==> src/rtl/fht_pkg.sv <==
// Shared types and default geometry for the FHT sequencer.
// Module parameters default to these values; N, P and N/4 follow from A_BIT.
package fht_pkg;

    typedef enum logic [1:0] {
        ST_IDLE,
        ST_RUN,
        ST_DRAIN
    } fht_state_t;

    localparam int FHT_A_BIT = 10;
    localparam int FHT_LAT   = 4;
    localparam int FHT_N     = 1 << FHT_A_BIT;
    localparam int FHT_P     = FHT_A_BIT - 1;
    localparam int FHT_Q     = FHT_N / 4;

endpackage

==> src/rtl/fht_addr_gen.sv <==
// Butterfly read-address and twiddle-index generator; purely combinational (0 cycles).
// No backpressure: outputs follow stage/cnt. FHT_COEF_QUARTER_EN folds the coefficient index.
module fht_addr_gen
    import fht_pkg::*;
#(
    parameter int A_BIT = FHT_A_BIT,
    parameter int SW    = 4,
    parameter int CW    = 9
) (
    input  logic [SW-1:0]    stage,
    input  logic [CW-1:0]    cnt,
    output logic [A_BIT-1:0] rd0,
    output logic [A_BIT-1:0] rd1,
    output logic [A_BIT-1:0] rd2,
    output logic [A_BIT-1:0] rd3,
    output logic [A_BIT-1:0] coef,
    output logic             fold
);

    logic [A_BIT-1:0] idx;
    logic [A_BIT-1:0] hh;
    logic [A_BIT-1:0] h;
    logic [A_BIT-1:0] mask;
    logic [A_BIT-1:0] k;
    logic [A_BIT-1:0] g;
    logic [A_BIT-1:0] c;
    logic [SW-1:0]    csh;

    // A group spans 2H points in H/2 cycles, so low stage bits of cnt are k
    // and the remaining bits times four give the group base g.
    assign idx  = A_BIT'(cnt);
    assign hh   = A_BIT'(1) << stage;
    assign h    = hh << 1;
    assign mask = hh - A_BIT'(1);
    assign k    = idx & mask;
    assign g    = (idx & ~mask) << 2;
    assign csh  = SW'(A_BIT - 2) - stage;
    assign c    = k << csh;

    // Pass 0 falls out of the same formulas: mask=0, H/2=1, H=2.
    always_comb begin
        rd0 = g;
        rd1 = g + hh;
        rd2 = g + h;
        rd3 = g + h + hh;
        if (k != '0) begin
            rd0 = g + k;
            rd1 = g + h - k;
            rd2 = g + h + k;
            rd3 = g + (h << 1) - k;
        end
    end

`ifdef FHT_COEF_QUARTER_EN
    logic [A_BIT-1:0] quarter;
    logic [A_BIT-1:0] eighth;

    assign quarter = A_BIT'(1) << (A_BIT - 2);
    assign eighth  = quarter >> 1;

    always_comb begin
        coef = c;
        fold = 1'b0;
        if (c >= eighth) begin
            coef = quarter - c;
            fold = 1'b1;
        end
    end
`else
    assign coef = c;
    assign fold = 1'b0;
`endif

endmodule

==> src/rtl/fht_control.sv <==
// FHT pass sequencer: read/coef addresses per cycle, write addresses delayed by LAT, bank write enables.
// Reads are combinational from the counters; writes trail reads by LAT cycles. No backpressure; iSTART ignored while busy.
// Optional macro FHT_COEF_QUARTER_EN enables quarter-wave coefficient folding.
module fht_control
    import fht_pkg::*;
#(
    parameter int A_BIT = FHT_A_BIT,
    parameter int LAT   = FHT_LAT
) (
    input  logic             iCLK,
    input  logic             iRESET,
    input  logic             iSTART,
    output logic             oST_ZERO,
    output logic             oST_LAST,
    output logic             o2ND_PART_SUBSECTOR,
    output logic [A_BIT-1:0] oSECTOR,
    output logic [A_BIT-1:0] oADDR_RD_0,
    output logic [A_BIT-1:0] oADDR_RD_1,
    output logic [A_BIT-1:0] oADDR_RD_2,
    output logic [A_BIT-1:0] oADDR_RD_3,
    output logic [A_BIT-1:0] oADDR_WR,
    output logic [A_BIT-1:0] oADDR_WR_BIAS,
    output logic [A_BIT-1:0] oADDR_COEF,
    output logic             oWE_A,
    output logic             oWE_B,
    output logic             oRDY
);

    localparam int N  = 1 << A_BIT;
    localparam int P  = A_BIT - 1;
    localparam int Q  = N / 4;
    localparam int SW = $clog2(P + 1);
    localparam int CW = $clog2(Q + LAT + 1);

    localparam logic [CW-1:0] RUN_END    = CW'(Q - 1);
    localparam logic [CW-1:0] DRAIN_END  = CW'(Q + LAT - 1);
    localparam logic [CW-1:0] WE_ON      = CW'(LAT - 1);
    localparam logic [SW-1:0] LAST_STAGE = SW'(P - 1);
    localparam logic [SW-1:0] PENULT     = SW'(P - 2);

    fht_state_t    state;
    logic [SW-1:0] stage_num;
    logic [CW-1:0] cnt_stage_time;

    logic [A_BIT-1:0] gen_rd0, gen_rd1, gen_rd2, gen_rd3, gen_coef;
    logic             gen_fold;
    logic             run;

    fht_addr_gen #(
        .A_BIT (A_BIT),
        .SW    (SW),
        .CW    (CW)
    ) u_addr_gen (
        .stage (stage_num),
        .cnt   (cnt_stage_time),
        .rd0   (gen_rd0),
        .rd1   (gen_rd1),
        .rd2   (gen_rd2),
        .rd3   (gen_rd3),
        .coef  (gen_coef),
        .fold  (gen_fold)
    );

    // Read side is only meaningful during RUN; elsewhere drive zeros so the
    // delay line flushes clean addresses behind the last read.
    assign run                 = (state == ST_RUN);
    assign oADDR_RD_0          = run ? gen_rd0  : '0;
    assign oADDR_RD_1          = run ? gen_rd1  : '0;
    assign oADDR_RD_2          = run ? gen_rd2  : '0;
    assign oADDR_RD_3          = run ? gen_rd3  : '0;
    assign oADDR_COEF          = run ? gen_coef : '0;
    assign o2ND_PART_SUBSECTOR = run & gen_fold;

    always_comb begin
        oSECTOR = '0;
        if (state != ST_IDLE) begin
            oSECTOR = (stage_num == '0) ? A_BIT'(1) : (A_BIT'(1) << (stage_num + 1'b1));
        end
    end

    always_ff @(posedge iCLK or negedge iRESET) begin
        if (!iRESET) begin
            state          <= ST_IDLE;
            stage_num      <= '0;
            cnt_stage_time <= '0;
            oRDY           <= 1'b1;
            oST_ZERO       <= 1'b0;
            oST_LAST       <= 1'b0;
            oWE_A          <= 1'b0;
            oWE_B          <= 1'b0;
        end else begin
            case (state)
                ST_IDLE: begin
                    if (iSTART) begin
                        state          <= ST_RUN;
                        stage_num      <= '0;
                        cnt_stage_time <= '0;
                        oRDY           <= 1'b0;
                        oST_ZERO       <= 1'b1;
                        oST_LAST       <= (P == 1);
                    end
                end
                ST_RUN: begin
                    cnt_stage_time <= cnt_stage_time + 1'b1;
                    if (cnt_stage_time == RUN_END) begin
                        state <= ST_DRAIN;
                    end
                    // Writes start LAT cycles after the first read of the pass.
                    if (cnt_stage_time >= WE_ON) begin
                        oWE_A <= stage_num[0];
                        oWE_B <= ~stage_num[0];
                    end
                end
                ST_DRAIN: begin
                    if (cnt_stage_time == DRAIN_END) begin
                        cnt_stage_time <= '0;
                        oWE_A          <= 1'b0;
                        oWE_B          <= 1'b0;
                        oST_ZERO       <= 1'b0;
                        if (stage_num == LAST_STAGE) begin
                            state     <= ST_IDLE;
                            stage_num <= '0;
                            oRDY      <= 1'b1;
                            oST_LAST  <= 1'b0;
                        end else begin
                            state     <= ST_RUN;
                            stage_num <= stage_num + 1'b1;
                            oST_LAST  <= (stage_num == PENULT);
                        end
                    end else begin
                        cnt_stage_time <= cnt_stage_time + 1'b1;
                    end
                end
                default: state <= ST_IDLE;
            endcase
        end
    end

    logic [A_BIT-1:0] dly_rd0 [LAT];
    logic [A_BIT-1:0] dly_rd1 [LAT];

    always_ff @(posedge iCLK or negedge iRESET) begin
        if (!iRESET) begin
            for (int i = 0; i < LAT; i++) begin
                dly_rd0[i] <= '0;
                dly_rd1[i] <= '0;
            end
        end else begin
            dly_rd0[0] <= oADDR_RD_0;
            dly_rd1[0] <= oADDR_RD_1;
            for (int i = 1; i < LAT; i++) begin
                dly_rd0[i] <= dly_rd0[i-1];
                dly_rd1[i] <= dly_rd1[i-1];
            end
        end
    end

    assign oADDR_WR      = dly_rd0[LAT-1];
    assign oADDR_WR_BIAS = dly_rd1[LAT-1];

endmodule

==> config.mk <==
export PLATFORM = asap7
export DESIGN_NAME = fht_control
export DESIGN_NICKNAME = d
export VERILOG_FILES = /design/src/rtl/fht_pkg.sv /design/src/rtl/fht_addr_gen.sv /design/src/rtl/fht_control.sv
export SDC_FILE = /design/constraint.sdc
export NUM_CORES = 1
export LEC_CHECK = 0
export BUFFER_PORTS_ARGS = -buffer_cell BUFx2_ASAP7_75t_R
export CELL_PAD_IN_SITES_DETAIL_PLACEMENT = 1
export CELL_PAD_IN_SITES_GLOBAL_PLACEMENT = 2
export CORE_MARGIN = 1.5
export CORE_UTILIZATION = 42
export CORNER = WC
export DETAILED_ROUTE_END_ITERATION = 10
export PLACE_DENSITY_LB_ADDON = 0.1
export SLEW_MARGIN = 20
export SYNTH_ARGS = -nofsm -noshare
export SYNTH_HDL_FRONTEND = slang
export SYNTH_SLANG_ARGS = --single-unit
==> constraint.sdc <==
# times in ps, capacitances in fF
create_clock -name iCLK -period 1815 [get_ports iCLK]
set_input_delay 181.5 -clock iCLK [delete_from_list [all_inputs] [get_ports iCLK]]
set_output_delay 181.5 -clock iCLK [all_outputs]
set_load 1 [all_outputs]
==> impl_metrics.ini, run 1 <==
[synthesis]
synthCells = 655
synth.most_common_cell = INVx1
yosysWarnings = 1
ys.flop_type = DFFASRHQNx1
ys_seq_area_share_pct = 43.2
syn-cell-area_um2 = 87.8
synth_common_cells = 111 x INVx1, 100 x DFFASRHQNx1, 64 x BUFx2
synth_xor_area_share_pct = 2.39
synthAdderAreaFrac_pct = 0.997
synth-seq-cells = 100
synth_area_leaders = DFFASRHQNx1 43%, INVx1 5.5%, BUFx2 5.3%
post-synth-top-area-fraction_pct = 43.2
synth_cell_types = 46
ys_async_sr_fraction_pct = 100
synth_comb_area_leader = compound AO/OA/AOI/OAI gates
synth_compound_area_share_pct = 20.5
syn_area_per_cell_um2 = 0.134
yosys.area_share.simple_pct = 19.4
yosys.area.top_type = DFFASRHQNx1

[critical_path]
path_max_fanout = 27
regToRegSetupSlack_ps = 1063
arrival_ps = 1028
endpoint = oADDR_RD_3[7]
path_cells = BUFx2 > NAND2x1 > NOR2x1 > AND2x2 > AO21x1 > AND2x2 > FAx1 > INVx1 > FAx1 > MAJx2 > AO21x1 > XOR2x2 > OA211x2 > BUFx2
crit-reg2reg-capture = dly_rd1[36]$_DFF_PN0_
max_stage_delay_ps = 165
critPathLaunchType = flip-flop
path_delay_family = simple AND/OR/NAND/NOR gates
worstSetupEndpointType = output pin
cp.depth = 14
cp_num_buf_inv = 3
critPathKind = reg2out
cp-startpoint = stage_num[1]$_DFFE_PN0P_
r2r_cells = 8
cp.required_ps = 1634
r2r_start = stage_num[0]$_DFFE_PN0P_
worst_path_max_delay_cell = DFFASRHQNx1

[sta]
rsz0062_at_grt = no
fin_crit_sh_pct = 66.6
hold_viol = 0
max_slew_margin_pct = 30.8
fmax_mhz = 827
period_minus_slack_ps = 1209
slew_violations = 0
timing.setup.tns_ps = 0
tightestPinTransition_ps = 221
setup_viol = 0
clock_skew_ps = 10.9

[cells_and_area]
seq_area_um2 = 37.9
multi_input_area_um2 = 38.0
antenna_cells = 0
layout-drive-gt1-share_pct = 31.4
areaGrowthSynthToFinish_pct = 10.4
fin_nets = 783
final_core_util_pct = 47.0
fill_cells = 1408

[floorplanning]
die_h_um = 17.5
initial_utilization_pct = 42.5
die_area_um2 = 305
top_level_ports = 89
rows = 53
core_um2 = 206
die_w_um = 17.5

[route]
num_vias = 6076
wirelength_mm = 2.02
avgRoutedWirePerCell_um = 2.28
initialDrtViolationCount = 168
antenna_left = 0
drc = 0
via_per_inst = 6.85
drt-pass1-iter-count = 4

[status]
status = complete, no violations

[global_routing]
use_m2_pct = 17.3
gr-max-usage-layer = M3
grt_pass1_vias = 5707
grt_max_degree = 61
grtUsagem3_pct = 18.1
grt_pass1_wl_mm = 3.13
grt_util_all_layers_pct = 8.06
grtUsagem4_pct = 1.89
grt_overflow_total = 0

[cts]
cts_tree = built
clock_latency_ps = 102
cts-hold-fix-buffers = 0
cts_resized = 0
cts.sinks = 100
cts_root_buffer = BUFx4
cts_setup_buffers = 0
path_clk_slew_ps = 49
cts_buffers = 9
h-tree-depth = 3
cts_buffer_depth = 2

[power_and_ir_drop]
power_density_nw_per_um2 = 2600
p_leak_nw = 940
max-vdd-ir-drop_mv = 0.621

[min_path]
worstHoldStart = dly_rd1[28]$_DFF_PN0_
min_path_type = reg2reg

[place]
io_buffers = 85
hpwl_mm = 1.56
gp_routability_congestion = 0.585

[job]
cap_violations = 0
[where the power goes]
part	switching, W	internal (W)	leakage [nW]
Combinational	0.0000640	0.0000701	687
Sequential	0.0000136	0.0000750	225
Clock	0.0000192	0.00000918	27.5
Total	0.0000968	0.000154	940
[state kept, by name (all words and copies together) (netlist names)]
| register | flops |
|---|---|
| oWE_A | 1 |
| dly_rd0 | 30 |
| oST_ZERO | 1 |
| oADDR_WR_BIAS | 10 |
| oWE_B | 1 |
| cnt_stage_time | 9 |
| oADDR_WR | 10 |
| dly_rd1 | 30 |
| oST_LAST | 1 |
| stage_num | 4 |
| state | 2 |
| oRDY | 1 |
[layout by cell type, fill, tap and decap left out, types with 15 or more instances in the layout]
| cell type | instances |
|---|---|
| TIEHIx1 | 100 |
| NOR2x1 | 28 |
| NAND2x1 | 28 |
| OA21x2 | 34 |
| OR3x1 | 25 |
| INVx1 | 111 |
| DFFASRHQNx1 | 100 |
| AO21x1 | 42 |
| AND3x1 | 21 |
| OR2x2 | 15 |
| BUFx2 | 89 |
| OAI21x1 | 15 |
| AND2x2 | 42 |
| OA211x2 | 20 |
[through the flow]
| stage | cell area, um2 | hold WS, ps | setup WS (ps) | instances | total power, W |
|---|---|---|---|---|---|
| global route | 96.9 | 59.7 | 578 | 887 | 0.000264 |
| detailed placement | 95.0 | 67.9 | 733 | 872 | 0.000227 |
| floorplan | 92.2 | 67.2 | 903 | 756 | 0.000204 |
| global placement | 95.0 | 67.2 | 742 | 872 | 0.000225 |
| CTS | 96.9 | 60.1 | 612 | 887 | 0.000254 |
| finish | 96.9 | 59.2 | 606 | 887 | 0.000252 |
[metal layers]
| layer | vias to the layer above | routed length, um |
|---|---|---|
| M1 | 2233 | - |
| M2 | 3469 | 738 |
| M3 | 308 | 1090 |
| M4 | 66 | 139 |
| M5 | 0 | 52 |
| M6 | 0 | 0 |
| M7 | - | 0 |
[final cells by class]
type,count,share of cell area (%)
Tie cell,103,4.65
Clock inverter,6,0.948
Sequential cell,100,39.1
Tap cell,106,3.19
Multi-Input combinational cell,361,39.2
Timing Repair Buffer,91,6.92
Clock buffer,9,0.948
Inverter,111,5.01
[how the worst min path moves through the flow]
stage,endpoint,cells after the start,slack (ps)
after global placement,oADDR_WR[5]$_DFF_PN0_,1,67
after global routing,dly_rd1[18]$_DFF_PN0_,1,60
after detailed placement,dly_rd0[12]$_DFF_PN0_,1,68
after floorplan,dly_rd0[10]$_DFF_PN0_,1,67
after CTS,dly_rd1[18]$_DFF_PN0_,1,60
final,dly_rd1[18]$_DFF_PN0_,1,59
[cells by family (layout without fill, tap and decap cells)]
kind of cell / count (synthesis) / count (layout)
buffers and inverters: 192 / 217
and+or+nand+nor: 185 / 185
AOI/OAI and AO/OA: 158 / 158
DFF: 100 / 100
xor gates and xnor gates: 13 / 13
adders and majority gates: 5 / 5
other: 2 / 103
No activity file was read; power rests on OpenSTA's default activity.
==> run 2, diff against run 1 <==
Settings changed: CORE_UTILIZATION 42 to 39.
Clock period 1815 ps to 1160 ps, I/O delays scaled along.
==> impl_metrics.ini, run 2 (synthesis gave the netlist of run 1 again) <==
[cells_and_area]
final_core_util_pct = 43.8
areaGrowthSynthToFinish_pct = 10.8
multi_input_area_um2 = 38.0
reg.largest.list = dly_rd0 (30), dly_rd1 (30)
fill_cells = 1450
mostFrequentLayoutCells = 111 x INVx1, 100 x DFFASRHQNx1, 100 x TIEHIx1
layout-drive-gt1-share_pct = 31.5
antenna_cells = 0
final_common_cell = INVx1
fin_nets = 783
seq_area_um2 = 37.9

[job]
cap_violations = 0

[sta]
rsz0062_at_grt = no
fin_crit_sh_pct = 94.0
hold_viol = 0
hold_ws_ps = 26.9
max_slew_margin_pct = 29.4
period_minus_slack_ps = 1091
fmax_mhz = 917
setup_viol = 0
slew_violations = 0
timing.setup.tns_ps = 0
tightestPinTransition_ps = 226
clock_skew_ps = 11.2

[power_and_ir_drop]
switching_share_pct = 38.4
internal_power_w = 0.000245
combinationalPowerShare_pct = 52.7
clkPwrFrac_pct = 12.5
power_density_nw_per_um2 = 4100
p_leak_nw = 946
max-vdd-ir-drop_mv = 0.980
p_sw_w = 0.000153
pwr-share-seq_pct = 34.8
power.total_w = 0.000398

[place]
gp_routability_congestion = 0.579
hpwl_mm = 1.56
io_buffers = 85

[global_routing]
grt_util_all_layers_pct = 7.70
grt_overflow_total = 0
grt_max_degree = 65
grt_pass1_vias = 5790
grt_pass1_wl_mm = 3.17

[cts]
cts_buffer_depth = 2
path_clk_slew_ps = 51
cts_buffers = 9
cts_resized = 0
cts_setup_buffers = 0
cts.sinks = 100
cts_tree = built
cts-hold-fix-buffers = 0
cts_root_buffer = BUFx4
clock_latency_ps = 103
h-tree-depth = 3

[route]
num_vias = 6051
drt-pass1-iter-count = 4
dr_wl_m3_mm = 1.11
m2_length_um = 789
via_per_inst = 6.78
initialDrtViolationCount = 170
wirelength_mm = 2.06
avgRoutedWirePerCell_um = 2.31
antenna_left = 0
drc = 0
wl_m4_um = 116

[floorplanning]
die_h_um = 18
rows = 55
initial_utilization_pct = 39.5
die_w_um = 18
die_area_um2 = 324
top_level_ports = 89
core_um2 = 222

[critical_path]
worstSetupEndpointType = output pin
r2r_start = stage_num[3]$_DFFE_PN0P_
arrival_ps = 975
critPathKind = reg2out
critPathLaunchType = flip-flop
cp-startpoint = stage_num[2]$_DFFE_PN0P_
cp.required_ps = 1044
path_max_fanout = 13

[min_path]
min_path_type = in2async

[status]
status = complete, no violations
-- run 2: cell count changes in the layout (fill, tap and decap cells not counted), sizes merged --
cell,change
BUF,+1
-- run 2: layout make-up --
cell class,count,area share (%)
clock buffer,10,1.15
clock inverter,6,0.960
inverter,111,4.99
multi-input combinational,361,39.1
sequential,100,39.0
tap,110,3.30
tie,103,4.63
timing repair buffer,91,6.91
-- run 2: power by group through the flow --
stage,Combinational (W),Clock [W],Sequential (W)
6_report,0.000210,0.0000498,0.000139
5_1_grt,0.000223,0.0000535,0.000141
4_1_cts,0.000213,0.0000511,0.000139
3_5_place_dp,0.000213,0,0.000141
3_3_place_gp,0.000211,0,0.000141
2_1_floorplan,0.000189,0,0.000130
-- run 2: per-stage QoR --
stage                     setup WS (ps)  instance area [um2]  instances
after floorplan                     313                 92.2        756
after global placement              214                 95.2        876
after detailed placement            196                 95.2        876
after CTS                          73.4                 97.2        892
after global routing               33.3                 97.2        892
final                              69.1                 97.2        892
-- run 2: final timing paths --
kind	end	slack [ps]	depth (start not counted)
max in group asynchronous	dly_rd1[25]$_DFF_PN0_	939	2
min reg2reg	oADDR_WR_BIAS[2]$_DFF_PN0_	57	1
max reg2reg	dly_rd1[39]$_DFF_PN0_	428	8
min	oADDR_WR_BIAS[7]$_DFF_PN0_	27	1
max	oADDR_RD_3[7]	69	13
min in group iCLK	oST_ZERO$_DFFE_PN0P_	47	2
-- run 2: critical path: stages, from the launching register on --
cell and delay [ps]:
DFFASRHQNx1 154, NAND2x1 114, NOR2x1 103, AND2x2 60, AO21x1 35, AND2x2 33, FAx1 56, INVx1 38
FAx1 68, MAJx2 57, AO21x1 31, XOR2x2 41, OA211x2 48, BUFx2 33
-- run 2: per-layer routing --
| layer | vias up | share of wire [%] | GRT usage [%] |
|---|---|---|---|
| M1 | 2235 | - | - |
| M2 | 3466 | 38 | 16.8 |
| M6 | 0 | 0 | 0 |
| M4 | 71 | 5.6 | 1.30 |
| M3 | 279 | 54 | 17.3 |
| M7 | - | 0 | 0 |
| M5 | 0 | 2.3 | 1.69 |
==> run 3, diff against run 2 <==
Settings changed: CORE_UTILIZATION 39 to 42.
Clock period 1160 ps to 1260 ps, I/O delays scaled along.
==> impl_metrics.ini, run 3 (synthesis gave the netlist of run 1 again) <==
[sta]
max_slew_margin_pct = 31.1
tightestPinTransition_ps = 221
fmax_mhz = 958
fin_crit_sh_pct = 82.9
hold_viol = 0
hold_ws_ps = 35.4
setup_viol = 0
period_minus_slack_ps = 1044
timing.setup.tns_ps = 0
rsz0062_at_grt = no
slew_violations = 0
clock_skew_ps = 10.1

[power_and_ir_drop]
p_leak_nw = 942
max-vdd-ir-drop_mv = 0.802
power.total_w = 0.000364
power_density_nw_per_um2 = 3760

[cts]
h-tree-depth = 3
cts_setup_buffers = 0
cts_resized = 0
path_clk_slew_ps = 50
cts_buffer_depth = 2
cts_tree = built
cts-hold-fix-buffers = 0
cts_root_buffer = BUFx4
cts_buffers = 9
cts.sinks = 100
clock_latency_ps = 102

[route]
num_vias = 6135
via_per_inst = 6.90
initialDrtViolationCount = 210
antenna_left = 0
drt-pass1-iter-count = 4
wirelength_mm = 2.05
drc = 0
avgRoutedWirePerCell_um = 2.30

[place]
gp_routability_congestion = 0.564
placed_cells = 873
hpwl_mm = 1.57
io_buffers = 85

[critical_path]
path_max_fanout = 13
arrival_ps = 918
crit-reg2reg-capture = dly_rd1[39]$_DFF_PN0_
critPathLaunchType = flip-flop
r2r_cells = 7
worstSetupEndpointType = output pin
r2r_start = stage_num[0]$_DFFE_PN0P_
cp.required_ps = 1134
critPathKind = reg2out
regToRegSetupSlack_ps = 515

[cells_and_area]
reg.largest.list = dly_rd0 (30), dly_rd1 (30)
antenna_cells = 0
final_common_cell = INVx1
fin_nets = 784
final_core_util_pct = 46.9
layout-drive-gt1-share_pct = 31.5
areaGrowthSynthToFinish_pct = 10.3
mostFrequentLayoutCells = 111 x INVx1, 100 x DFFASRHQNx1, 100 x TIEHIx1
fin_cells = 889

[min_path]
min_path_type = in2async

[floorplanning]
die_w_um = 17.5
initial_utilization_pct = 42.5
core_um2 = 206
rows = 53
die_h_um = 17.5
die_area_um2 = 305
top_level_ports = 89

[global_routing]
grt_pass1_wl_mm = 3.14
grt_max_degree = 63
grt_util_all_layers_pct = 8.09
grt_overflow_total = 0
grt_pass1_vias = 5767

[status]
status = complete, no violations

[job]
cap_violations = 0
[run 3: changes by cell type in the layout (fill, tap and decap cells not counted), sizes merged]
cell     previous run  this run
BUF               101       102
INV               116       117
CKINVDC             1         0
[run 3: how the worst max path moves through the flow]
stage                             startpoint       endpoint  slack, ps
global placement    stage_num[3]$_DFFE_PN0P_  oADDR_RD_3[7]        352
floorplan           stage_num[2]$_DFFE_PN0P_  oADDR_RD_3[7]        403
detailed placement  stage_num[1]$_DFFE_PN0P_  oADDR_RD_3[7]        344
CTS                 stage_num[1]$_DFFE_PN0P_  oADDR_RD_3[7]        222
finish              stage_num[1]$_DFFE_PN0P_  oADDR_RD_3[7]        216
global route        stage_num[3]$_DFFE_PN0P_  oADDR_RD_3[7]        189
[run 3: worst max-delay path, stage by stage (launching register included)]
cell	delay [ps]
DFFASRHQNx1	165
NAND2x1	75
NOR2x1	80
AND2x2	59
AO21x1	35
AND2x2	33
FAx1	56
INVx1	38
FAx1	65
MAJx2	56
AO21x1	30
XOR2x2	40
OA211x2	47
BUFx2	33
[run 3: cell type report]
class | count | area, um2
Fill cell | 1414 | 110
Multi-Input combinational cell | 361 | 38.0
Sequential cell | 100 | 37.9
Timing Repair Buffer | 92 | 6.78
Inverter | 111 | 4.86
Tie cell | 103 | 4.51
Tap cell | 106 | 3.09
Clock buffer | 10 | 0.991
Clock inverter | 6 | 0.685
[run 3: report_power, final]
part,internal [W],switching [W],total (W)
Sequential,0.000108,0.0000196,0.000128
Combinational,0.000101,0.0000927,0.000194
Clock,0.0000137,0.0000282,0.0000418
[run 3: metal layers]
| metal | wire length (um) | GRT usage [%] | share of wire [%] | vias to the layer above |
|---|---|---|---|---|
| M6 | 0 | 0 | 0 | 0 |
| M2 | 748 | 17.4 | 37 | 3520 |
| M7 | 0 | 0 | 0 | - |
| M1 | - | - | - | 2236 |
| M5 | 69 | 2.04 | 3.4 | 0 |
| M4 | 141 | 1.72 | 6.9 | 74 |
| M3 | 1090 | 18.0 | 53 | 305 |
[run 3: per-stage QoR]
step,instance area [um2],worst slack (ps)
floorplan,92.2,403
CTS,96.8,222
detailed placement,95.1,344
global route,96.8,189
global placement,95.1,352
finish,96.8,216
